===== config.mk =====
export PLATFORM = ihp-sg13g2
export DESIGN_NAME = sram_arb2_flat
export DESIGN_NICKNAME = d
export VERILOG_FILES = /design/src/rtl/sram_arb2_if.sv /design/src/rtl/sram_arb2.sv /design/src/flat_wrapper.sv
export SDC_FILE = /design/constraint.sdc
export NUM_CORES = 1
export LEC_CHECK = 0
export ABC_AREA = 1
export BUFFER_PORTS_ARGS = -buffer_cell sg13g2_buf_2
export CAP_MARGIN = 20
export CELL_PAD_IN_SITES_DETAIL_PLACEMENT = 1
export CELL_PAD_IN_SITES_GLOBAL_PLACEMENT = 2
export CORE_UTILIZATION = 28
export CTS_CLUSTER_DIAMETER = 120
export DETAILED_ROUTE_END_ITERATION = 10
export GPL_TIMING_DRIVEN = 1
export PLACE_DENSITY = 0.84
export SETUP_SLACK_MARGIN = 0.1
export SYNTH_ARGS = -nofsm -noshare
export SYNTH_HDL_FRONTEND = slang
export SYNTH_SLANG_ARGS = --single-unit

===== constraint.sdc =====
create_clock -name clk -period 1.83 [get_ports clk]
set_input_delay 0.549 -clock clk [delete_from_list [all_inputs] [get_ports clk]]
set_output_delay 0.549 -clock clk [all_outputs]
set_load 0.03 [all_outputs]

===== src/rtl/sram_arb2_if.sv =====
// sram_arb2_if: requester-side bus of the two-port SRAM arbiter
// Signals: req/we/lock/addr/wbe/wdata from the requester; gnt/rvalid/rdata back to it.
// Modports: master (requester), slave (arbiter).
interface sram_arb2_if #(
    parameter int abit = 10,
    parameter int dw   = 32
);
    logic            req;
    logic            we;
    logic            lock;
    logic [abit-1:0] addr;
    logic [3:0]      wbe;
    logic [dw-1:0]   wdata;
    logic            gnt;
    logic            rvalid;
    logic [dw-1:0]   rdata;
    modport master (output req, we, lock, addr, wbe, wdata, input gnt, rvalid, rdata);
    modport slave  (input req, we, lock, addr, wbe, wdata, output gnt, rvalid, rdata);
endinterface


===== src/rtl/sram_arb2.sv =====
// sram_arb2: two-port single-SRAM arbiter, round-robin ties, bounded burst locking
// Ports: clk, rst (synchronous, active high); p0/p1 requester buses (sram_arb2_if.slave);
//        mem_en/mem_we/mem_wbe/mem_addr/mem_din drive the SRAM, mem_dout is its read data
//        (valid one cycle after a read access).
// Option: define SRAM_ARB_FIXED_PRIO_EN to make port 0 win every tie (prio held at 0).
module sram_arb2 #(
    parameter int mem_abit = 10,
    parameter int mem_dw   = 32,
    parameter int max_lock = 16
) (
    input  logic                clk,
    input  logic                rst,
    sram_arb2_if.slave          p0,
    sram_arb2_if.slave          p1,
    output logic                mem_en,
    output logic                mem_we,
    output logic [3:0]          mem_wbe,
    output logic [mem_abit-1:0] mem_addr,
    output logic [mem_dw-1:0]   mem_din,
    input  logic [mem_dw-1:0]   mem_dout
);
    localparam logic [1:0] ST_IDLE  = 2'd0;
    localparam logic [1:0] ST_OWN0  = 2'd1;
    localparam logic [1:0] ST_OWN1  = 2'd2;
    localparam logic [7:0] LOCK_MAX = 8'(max_lock);

    logic [1:0]        st_q, st_d;
    logic              prio_q, prio_d;
    logic              fav_v_q, fav_v_d, fav_q, fav_d;
    logic [7:0]        cnt_q, cnt_d, cnt_nx;
    logic [1:0]        rv_q, rv_d;
    logic [mem_dw-1:0] rd0_q, rd0_d, rd1_q, rd1_d;
    logic              tie, g0, g1, gnt, lk, expire, rv0, rv1;

    always_comb begin
        // a lock that just expired hands the next tie to the waiting port
        tie     = fav_v_q ? fav_q : prio_q;
        g0      = !rst && p0.req && (st_q == ST_OWN0 || (st_q == ST_IDLE && !(p1.req && tie)));
        g1      = !rst && p1.req && (st_q == ST_OWN1 || (st_q == ST_IDLE && !(p0.req && !tie)));
        gnt     = g0 || g1;
        lk      = g1 ? p1.lock : p0.lock;
        cnt_nx  = st_q == ST_IDLE ? 8'd1 : (cnt_q == 8'hff ? cnt_q : cnt_q + 8'd1);
        expire  = gnt && lk && cnt_nx >= LOCK_MAX;
        // no grant while owned means the owner dropped req: release
        st_d    = gnt && lk && !expire ? (g1 ? ST_OWN1 : ST_OWN0) : ST_IDLE;
        cnt_d   = st_d == ST_IDLE ? 8'd0 : cnt_nx;
`ifdef SRAM_ARB_FIXED_PRIO_EN
        prio_d  = 1'b0;
`else
        prio_d  = gnt ? !g1 : prio_q;
`endif
        fav_v_d = expire;
        fav_d   = !g1;
        rv_d    = {g1 && !p1.we, g0 && !p0.we};
        // masking with rst drops a read issued just before reset
        rv0     = rv_q[0] && !rst;
        rv1     = rv_q[1] && !rst;
        rd0_d   = rst ? '0 : (rv0 ? mem_dout : rd0_q);
        rd1_d   = rst ? '0 : (rv1 ? mem_dout : rd1_q);
    end

    always_ff @(posedge clk) begin
        if (rst) begin
            st_q    <= ST_IDLE;
            prio_q  <= 1'b0;
            fav_v_q <= 1'b0;
            fav_q   <= 1'b0;
            cnt_q   <= 8'd0;
            rv_q    <= 2'b00;
            rd0_q   <= '0;
            rd1_q   <= '0;
        end else begin
            st_q    <= st_d;
            prio_q  <= prio_d;
            fav_v_q <= fav_v_d;
            fav_q   <= fav_d;
            cnt_q   <= cnt_d;
            rv_q    <= rv_d;
            rd0_q   <= rd0_d;
            rd1_q   <= rd1_d;
        end
    end

    assign p0.gnt    = g0;
    assign p1.gnt    = g1;
    assign p0.rvalid = rv0;
    assign p1.rvalid = rv1;
    assign p0.rdata  = rd0_d;
    assign p1.rdata  = rd1_d;
    assign mem_en    = gnt;
    assign mem_we    = (g0 && p0.we) || (g1 && p1.we);
    assign mem_wbe   = g0 ? p0.wbe : (g1 ? p1.wbe : 4'd0);
    assign mem_addr  = g1 ? p1.addr : p0.addr;
    assign mem_din   = g1 ? p1.wdata : p0.wdata;
endmodule


===== src/flat_wrapper.sv =====
// flat-port wrapper written by rule: the top's interface ports become plain ports
module sram_arb2_flat 
#(
    parameter int mem_abit = 10,
    parameter int mem_dw   = 32,
    parameter int max_lock = 16
)
  (clk, rst, mem_en, mem_we, mem_wbe, mem_addr, mem_din, mem_dout, p0_req, p0_we, p0_lock, p0_addr, p0_wbe, p0_wdata, p0_gnt, p0_rvalid, p0_rdata, p1_req, p1_we, p1_lock, p1_addr, p1_wbe, p1_wdata, p1_gnt, p1_rvalid, p1_rdata);
  sram_arb2_if #(.abit(10), .dw(32)) p0_i ();
  sram_arb2_if #(.abit(10), .dw(32)) p1_i ();
  input  logic clk;
  input  logic rst;
  output logic mem_en;
  output logic mem_we;
  output logic [3:0] mem_wbe;
  output logic [mem_abit-1:0] mem_addr;
  output logic [mem_dw-1:0] mem_din;
  input  logic [mem_dw-1:0] mem_dout;
  input wire logic [$bits(p0_i.req)-1:0] p0_req;
  input wire logic [$bits(p0_i.we)-1:0] p0_we;
  input wire logic [$bits(p0_i.lock)-1:0] p0_lock;
  input wire logic [$bits(p0_i.addr)-1:0] p0_addr;
  input wire logic [$bits(p0_i.wbe)-1:0] p0_wbe;
  input wire logic [$bits(p0_i.wdata)-1:0] p0_wdata;
  output wire logic [$bits(p0_i.gnt)-1:0] p0_gnt;
  output wire logic [$bits(p0_i.rvalid)-1:0] p0_rvalid;
  output wire logic [$bits(p0_i.rdata)-1:0] p0_rdata;
  input wire logic [$bits(p1_i.req)-1:0] p1_req;
  input wire logic [$bits(p1_i.we)-1:0] p1_we;
  input wire logic [$bits(p1_i.lock)-1:0] p1_lock;
  input wire logic [$bits(p1_i.addr)-1:0] p1_addr;
  input wire logic [$bits(p1_i.wbe)-1:0] p1_wbe;
  input wire logic [$bits(p1_i.wdata)-1:0] p1_wdata;
  output wire logic [$bits(p1_i.gnt)-1:0] p1_gnt;
  output wire logic [$bits(p1_i.rvalid)-1:0] p1_rvalid;
  output wire logic [$bits(p1_i.rdata)-1:0] p1_rdata;
  assign p0_i.req = p0_req;
  assign p0_i.we = p0_we;
  assign p0_i.lock = p0_lock;
  assign p0_i.addr = p0_addr;
  assign p0_i.wbe = p0_wbe;
  assign p0_i.wdata = p0_wdata;
  assign p0_gnt = p0_i.gnt;
  assign p0_rvalid = p0_i.rvalid;
  assign p0_rdata = p0_i.rdata;
  assign p1_i.req = p1_req;
  assign p1_i.we = p1_we;
  assign p1_i.lock = p1_lock;
  assign p1_i.addr = p1_addr;
  assign p1_i.wbe = p1_wbe;
  assign p1_i.wdata = p1_wdata;
  assign p1_gnt = p1_i.gnt;
  assign p1_rvalid = p1_i.rvalid;
  assign p1_rdata = p1_i.rdata;
  sram_arb2 #(.mem_abit(mem_abit), .mem_dw(mem_dw), .max_lock(max_lock)) u_core (.clk(clk), .rst(rst), .p0(p0_i), .p1(p1_i), .mem_en(mem_en), .mem_we(mem_we), .mem_wbe(mem_wbe), .mem_addr(mem_addr), .mem_din(mem_din), .mem_dout(mem_dout));
endmodule

* After elaboration in Yosys (flattened, before gate mapping) *
Cells that the tools add are included.
W data, S select, Z words.

word-level totals
  bits in registers = 79
  latch bits = 0
  memory bits (writable) = 0
  memory bits (read-only) = 0
  bits of input ports = 132
  output and inout port bits = 116
  word-level logic and storage cells = 59
  memories kept = 0

operators by class
  $add $sub $neg = 1
  $mul = 0
  divide/modulo/power cells = 0
  $lt $le $gt $ge = 1
  equal/unequal tests = 3
  shift-type cells = 0
  multiplexer cells = 14
  bitwise logic cells = 0
  reductions and logical operators = 32

operators with widths
  operator               count
  $mux W32               5
  $logic_and A1 B1 Y1    17
  $mux W8                2
  $mux W10               1
  $add A8 B1 Y8 const B  1
  $eq A8 B8 Y1 const B   1
  $ge A8 B5 Y1 const B   1
  $logic_not A1 Y1       8
  $mux W4                2
  $logic_not A2 Y1       2
  $logic_or A1 B1 Y1     4
  $mux W2                2
  $eq A2 B1 Y1 const B   1
  $eq A2 B2 Y1 const B   1
  $mux W1                2
  $reduce_or A2 Y1       1

* Longest topological paths before layout *
  depth after elaboration = 15
  mapped depth = 8
  depth with buffers taken out = 8

* Worst setup path after synthesis *
OpenSTA, ideal clock, no wires.

  kind = input port to output port
  start point = input port p1_req
  end point = output port mem_wbe[0]
  arrival time = 1229 ps
  data required time = 1281 ps
  slack = 52 ps
  stages = 6
  buffers on the path = 2
  path through = inv_1 nor3_1 nand2_1 buf_8 buf_8 o21ai_1

on the way
  word-level cells in the longest chain between the ends = 6
  elaborated cells between the ends (all ways) = 9
  those cells by class = 2 x mux; 7 x reduce/logical

RTL lines
  what                 RTL line            RTL
  from (decl)          flat_wrapper.sv:28  input wire logic [$bits(p1_i.req)-1:0] p1_req;
  $logic_and A1 B1 Y1  sram_arb2.sv:38     g0 = !rst && p0.req && (st_q == ST_OWN0 || (st_q == ST_IDLE && !(p1.req && tie)));
  $logic_not A1 Y1     sram_arb2.sv:38
  $logic_and A1 B1 Y1  sram_arb2.sv:38
  $logic_or A1 B1 Y1   sram_arb2.sv:38
  $logic_and A1 B1 Y1  sram_arb2.sv:38
  $mux W4 (*)          sram_arb2.sv:92     assign mem_wbe = g0 ? p0.wbe : (g1 ? p1.wbe : 4'd0);
  to (decl)            flat_wrapper.sv:15  output logic [3:0] mem_wbe;

Every way passes the cells marked *; elsewhere a longest branch is shown, timed or not.

* Worst setup path after layout *
  start point = input port rst
  end point = register u_core.cnt_q[2]

on the way
  word-level cells in the longest chain between the ends = 11
  elaborated cells between the ends (all ways) = 15
  those cells by class = 3 x mux; 12 x reduce/logical

RTL lines
  what                                                  RTL line                          RTL
  from (decl)                                           flat_wrapper.sv:12                input logic rst;
  $logic_not A1 Y1                                      sram_arb2.sv:38, sram_arb2.sv:39
  $logic_and A1 B1 Y1 (on tied branches) (2 in series)  sram_arb2.sv:39, sram_arb2.sv:38
  $mux W1 or $logic_or A1 B1 Y1 (tied branches)         sram_arb2.sv:41, sram_arb2.sv:40
  $logic_and A1 B1 Y1                                   sram_arb2.sv:43, sram_arb2.sv:45
  $logic_and A1 B1 Y1                                   sram_arb2.sv:43                   expire = gnt && lk && cnt_nx >= LOCK_MAX;
  $logic_not A1 Y1                                      sram_arb2.sv:45                   st_d = gnt && lk && !expire ? (g1 ? ST_OWN1 : ST_OWN0) : ST_IDLE;
  $logic_and A1 B1 Y1                                   sram_arb2.sv:45
  $mux W2                                               sram_arb2.sv:45
  $logic_not A2 Y1                                      sram_arb2.sv:46                   cnt_d = st_d == ST_IDLE ? 8'd0 : cnt_nx;
  $reduce_or A2 Y1 (no source line) (*)                 n/a
  to (signal assigned)                                  sram_arb2.sv:77                   cnt_q <= cnt_d;
  to (decl)                                             sram_arb2.sv:30                   logic [7:0] cnt_q, cnt_d, cnt_nx;

Marks and branches as above.
A chain may end at the register's enable or synchronous reset.

==> metrics.md <==
| Metric | Value |
|---|---|
| Seq/Total Area, Yosys | 0.513 |
| YS warnings | 1 |
| Final net count | 1,091 |
| Initial DRC count | 215 |
| Startpoint Class | primary input |
| # setup viols final | 59 |
| Final WL | 25,900 microns |
| Synth Register Bits | 79 |
| Largest family of logic cells by synthesized area | compound AO/OA/AOI/OAI gates |
| DP Worst Slack | -0.137 ns |
| PD cells | 385 nW/um^2 |
| Fin Setup TNS | -5.99 ns |
| XOR/XNOR Fraction of Synth Area | 0.00385 |
| Clock Tree Buf Depth | 2 |
| TritonCTS sink count | 79 |
| Die ar. | 39,700 sq um |
| Worst setup EP type | flop |
| Layout area overhead | 81.6% |
| Largest net degree at the start of global routing | 17 |
| Clock skew | 0.00559 ns |
| Slew Viols, Final | 0 |
| Vias post-DR | 4,849 |
| VDD IR max | 4.79 mV |
| H-tree depth | 4 |
| First-pass GRT wire length | 37,100 microns |
| TritonCTS clock tree | done |
| Cts hold-fix bufs | 0 |
| Vias in the first global route | 5,145 |
| Worst-Skew Late Latency | 0.29 ns |
| Crit share post-route | 1.10 |
| Ant diodes | 0 |
| Most used cell, CP | buf_2 |
| Crit path cell chain | buf_16 -> nor3_2 -> buf_1 -> buf_1 -> buf_1 -> buf_2 -> buf_1 -> buf_1 -> buf_1 -> buf_1 -> buf_2 -> buf_2 -> buf_2 -> buf_2 -> buf_2 -> buf_2 -> buf_2 -> nand3_1 -> nand2_1 -> nand2_2 -> nor2_2 |
| Maxcap violations | 0 |
| Congestion Overflow GR | 0 |
| Initial Util | 0.284 |
| Synth Instances | 458 |
| RSZ-0062 raised after global routing | true |
| Top cell family by delay on the critical path | buffers and inverters |
| WP data required | 2.00 ns |
| Post-Syn Area per Cell | 16.5 sq um |
| Drt first pass iters | 4 |
| CP arrival | 2.18 ns |
| Worst hold path class | reg2reg |
| Mapped Area | 7550 sq um |
| Buf/Inv on CP | 16 |
| Slew Limit Headroom | 0.913 |
| Inst Count DP | 882 |
| Mux cell area share after synthesis | 0.101 |
| Failing checks | max-fanout violations, negative setup slack |
| Pleak | 832 nW |
| Placer Congestion | 0.547 |
| Antenna Violating Nets Remaining | 0 |
| Slew @ Worst Pin | 0.219 ns |
| Port bufs | 247 |
| Post-layout util | 0.515 |
| Global-route usage over all layers | 0.0828 |
| Crit-path slowest cell | nand2_2 |
| Num CTS Buffers | 17 |
| Min cycle time layout | 2.01 ns |
| Die Ht | 199 microns |
| Fin cells | 958 |
| DP HPWL | 19,900 microns |
| TAP cells | 0 |
| Final hold violation count | 0 |
| Drt drc | 0 |
| Avg WL per Cell | 27.0 microns |
| Yosys cell types | 22 |
| Initial antenna violation count | 0 |
| Clock Tree Root | buf_8 |
| Share of cells above drive strength 1 | 0.362 |
| Setup WS post-layout | -0.183 ns |
| Max Fanout on Critical Path | 6 |
| Post-route cell area | 13,700 sq um |
| Die X | 199 microns |
| Worst hold slack | 0.321 ns |
| Clk slew on worst S/H paths | 0.03 ns |
| Compound-gate portion of the synthesized area | 0.242 |
| Crit Path Class | in2reg |
| Max incr delay on CP | 0.13 ns |
| Number of I/O pins | 248 |
| Row count | 43 |
| Simple-gate area share of the yosys netlist | 0.0519 |
| Max frequency | 497 MHz |
| Core area | 26,600 sq um |
| Status | finished, violations left |
| Final Total Pwr | 5.28 mW |
| Placed Area | 11,100 sq um |
| Pins over their fanout limit | 1 |
| Post-DR vias/cell | 5.06 |
[power breakdown]
part	internal, mW	switching (mW)
sequential	2.44	0.0200
combinational	0.489	0.476
clock	1.31	0.547
[logic make-up after synthesis]
family          after synthesis
buf+inv                      83
mux                          42
xor+xnor                      2
simple gates                 49
other cells                   2
compound gates              201
flops                        79
[Yosys cell counts]
| master | instances | area share |
|---|---|---|
| a21oi_1 | 129 | 0.16 |
| dfrbpq_1 | 79 | 0.51 |
| o21ai_1 | 71 | 0.085 |
| inv_1 | 46 | 0.033 |
| mux2_1 | 42 | 0.10 |
| nand2_1 | 23 | 0.022 |
| buf_2 | 19 | 0.023 |
| nor2_1 | 13 | 0.013 |
| buf_1 | 10 | 0.0096 |
| buf_8 | 6 | 0.019 |
| nand3_1 | 3 | 0.0036 |
| nor2b_1 | 3 | 0.0036 |
| inv_2 | 2 | 0.0019 |
| nand2_2 | 2 | 0.0029 |
| nor3_1 | 2 | 0.0024 |
| xnor2_1 | 2 | 0.0038 |
| a21o_1 | 1 | 0.0017 |
| nand2b_1 | 1 | 0.0012 |
| nand4_1 | 1 | 0.0014 |
| nor3_2 | 1 | 0.0022 |
| tiehi | 1 | 0.00096 |
| tielo | 1 | 0.00096 |
[per-layer routing]
layer	wire, microns	up-vias	global-route usage
Metal5	0	-	0
Metal4	362	0	0
Metal2	16300	2237	0.235
Metal1	-	2560	-
Metal3	9180	52	0.110
[area by class of cell]
type / instances / area [sq um]
clock inverters: 1 / 5.44
tie cells: 83 / 602
repair buffers: 436 / 5050
clock buffers: 17 / 749
multi-input cells: 294 / 3110
flip-flops and latches: 79 / 3870
fillers: 1875 / 12900
inverters: 48 / 316
[layout by cell type (no fill, tap or decap), types with 2 or more instances in the layout]
| cell type | instances |
|---|---|
| a21oi_2 | 11 |
| nor2_2 | 6 |
| nor3_2 | 2 |
| buf_8 | 66 |
| xnor2_1 | 2 |
| dfrbpq_1 | 78 |
| mux2_1 | 42 |
| buf_16 | 24 |
| nor2_1 | 7 |
| buf_2 | 207 |
| inv_1 | 43 |
| buf_1 | 136 |
| a21oi_1 | 118 |
| tielo | 4 |
| nor2b_1 | 3 |
| buf_4 | 20 |
| inv_2 | 2 |
| nand2_1 | 21 |
| o21ai_1 | 71 |
| nand2_2 | 4 |
| inv_8 | 4 |
| nand3_1 | 3 |
| tiehi | 79 |
[flip-flops by register name, summed over array words and instances, names as in the netlist]
name,count
u_core.prio_q,1
u_core.rd0_q,32
u_core.st_q,2
u_core.fav_q,1
u_core.rd1_q,32
u_core.rv_q,2
u_core.cnt_q,8
u_core.fav_v_q,1
[path summary, 6_finish.rpt]
path	slack, ns	depth (start not counted)	endpoint	from
hold / removal	0.32	1	u_core.prio_q	u_core.prio_q
setup reg to reg	-0.08	20	u_core.cnt_q[2]	u_core.st_q[0]
setup / recovery	-0.18	21	u_core.cnt_q[2]	rst
hold reg to reg	0.32	1	u_core.prio_q	u_core.prio_q
[repair_timing]
| action | in CTS | in global routing |
|---|---|---|
| gates resized for setup | 125 | 72 |
| gates cloned | 0 | 0 |
| setup buffers | 37 | 21 |
| pin swaps | 10 | 6 |
| endpoints found under the setup margin | 115 | 111 |
No activity file was read; power rests on OpenSTA's default activity.
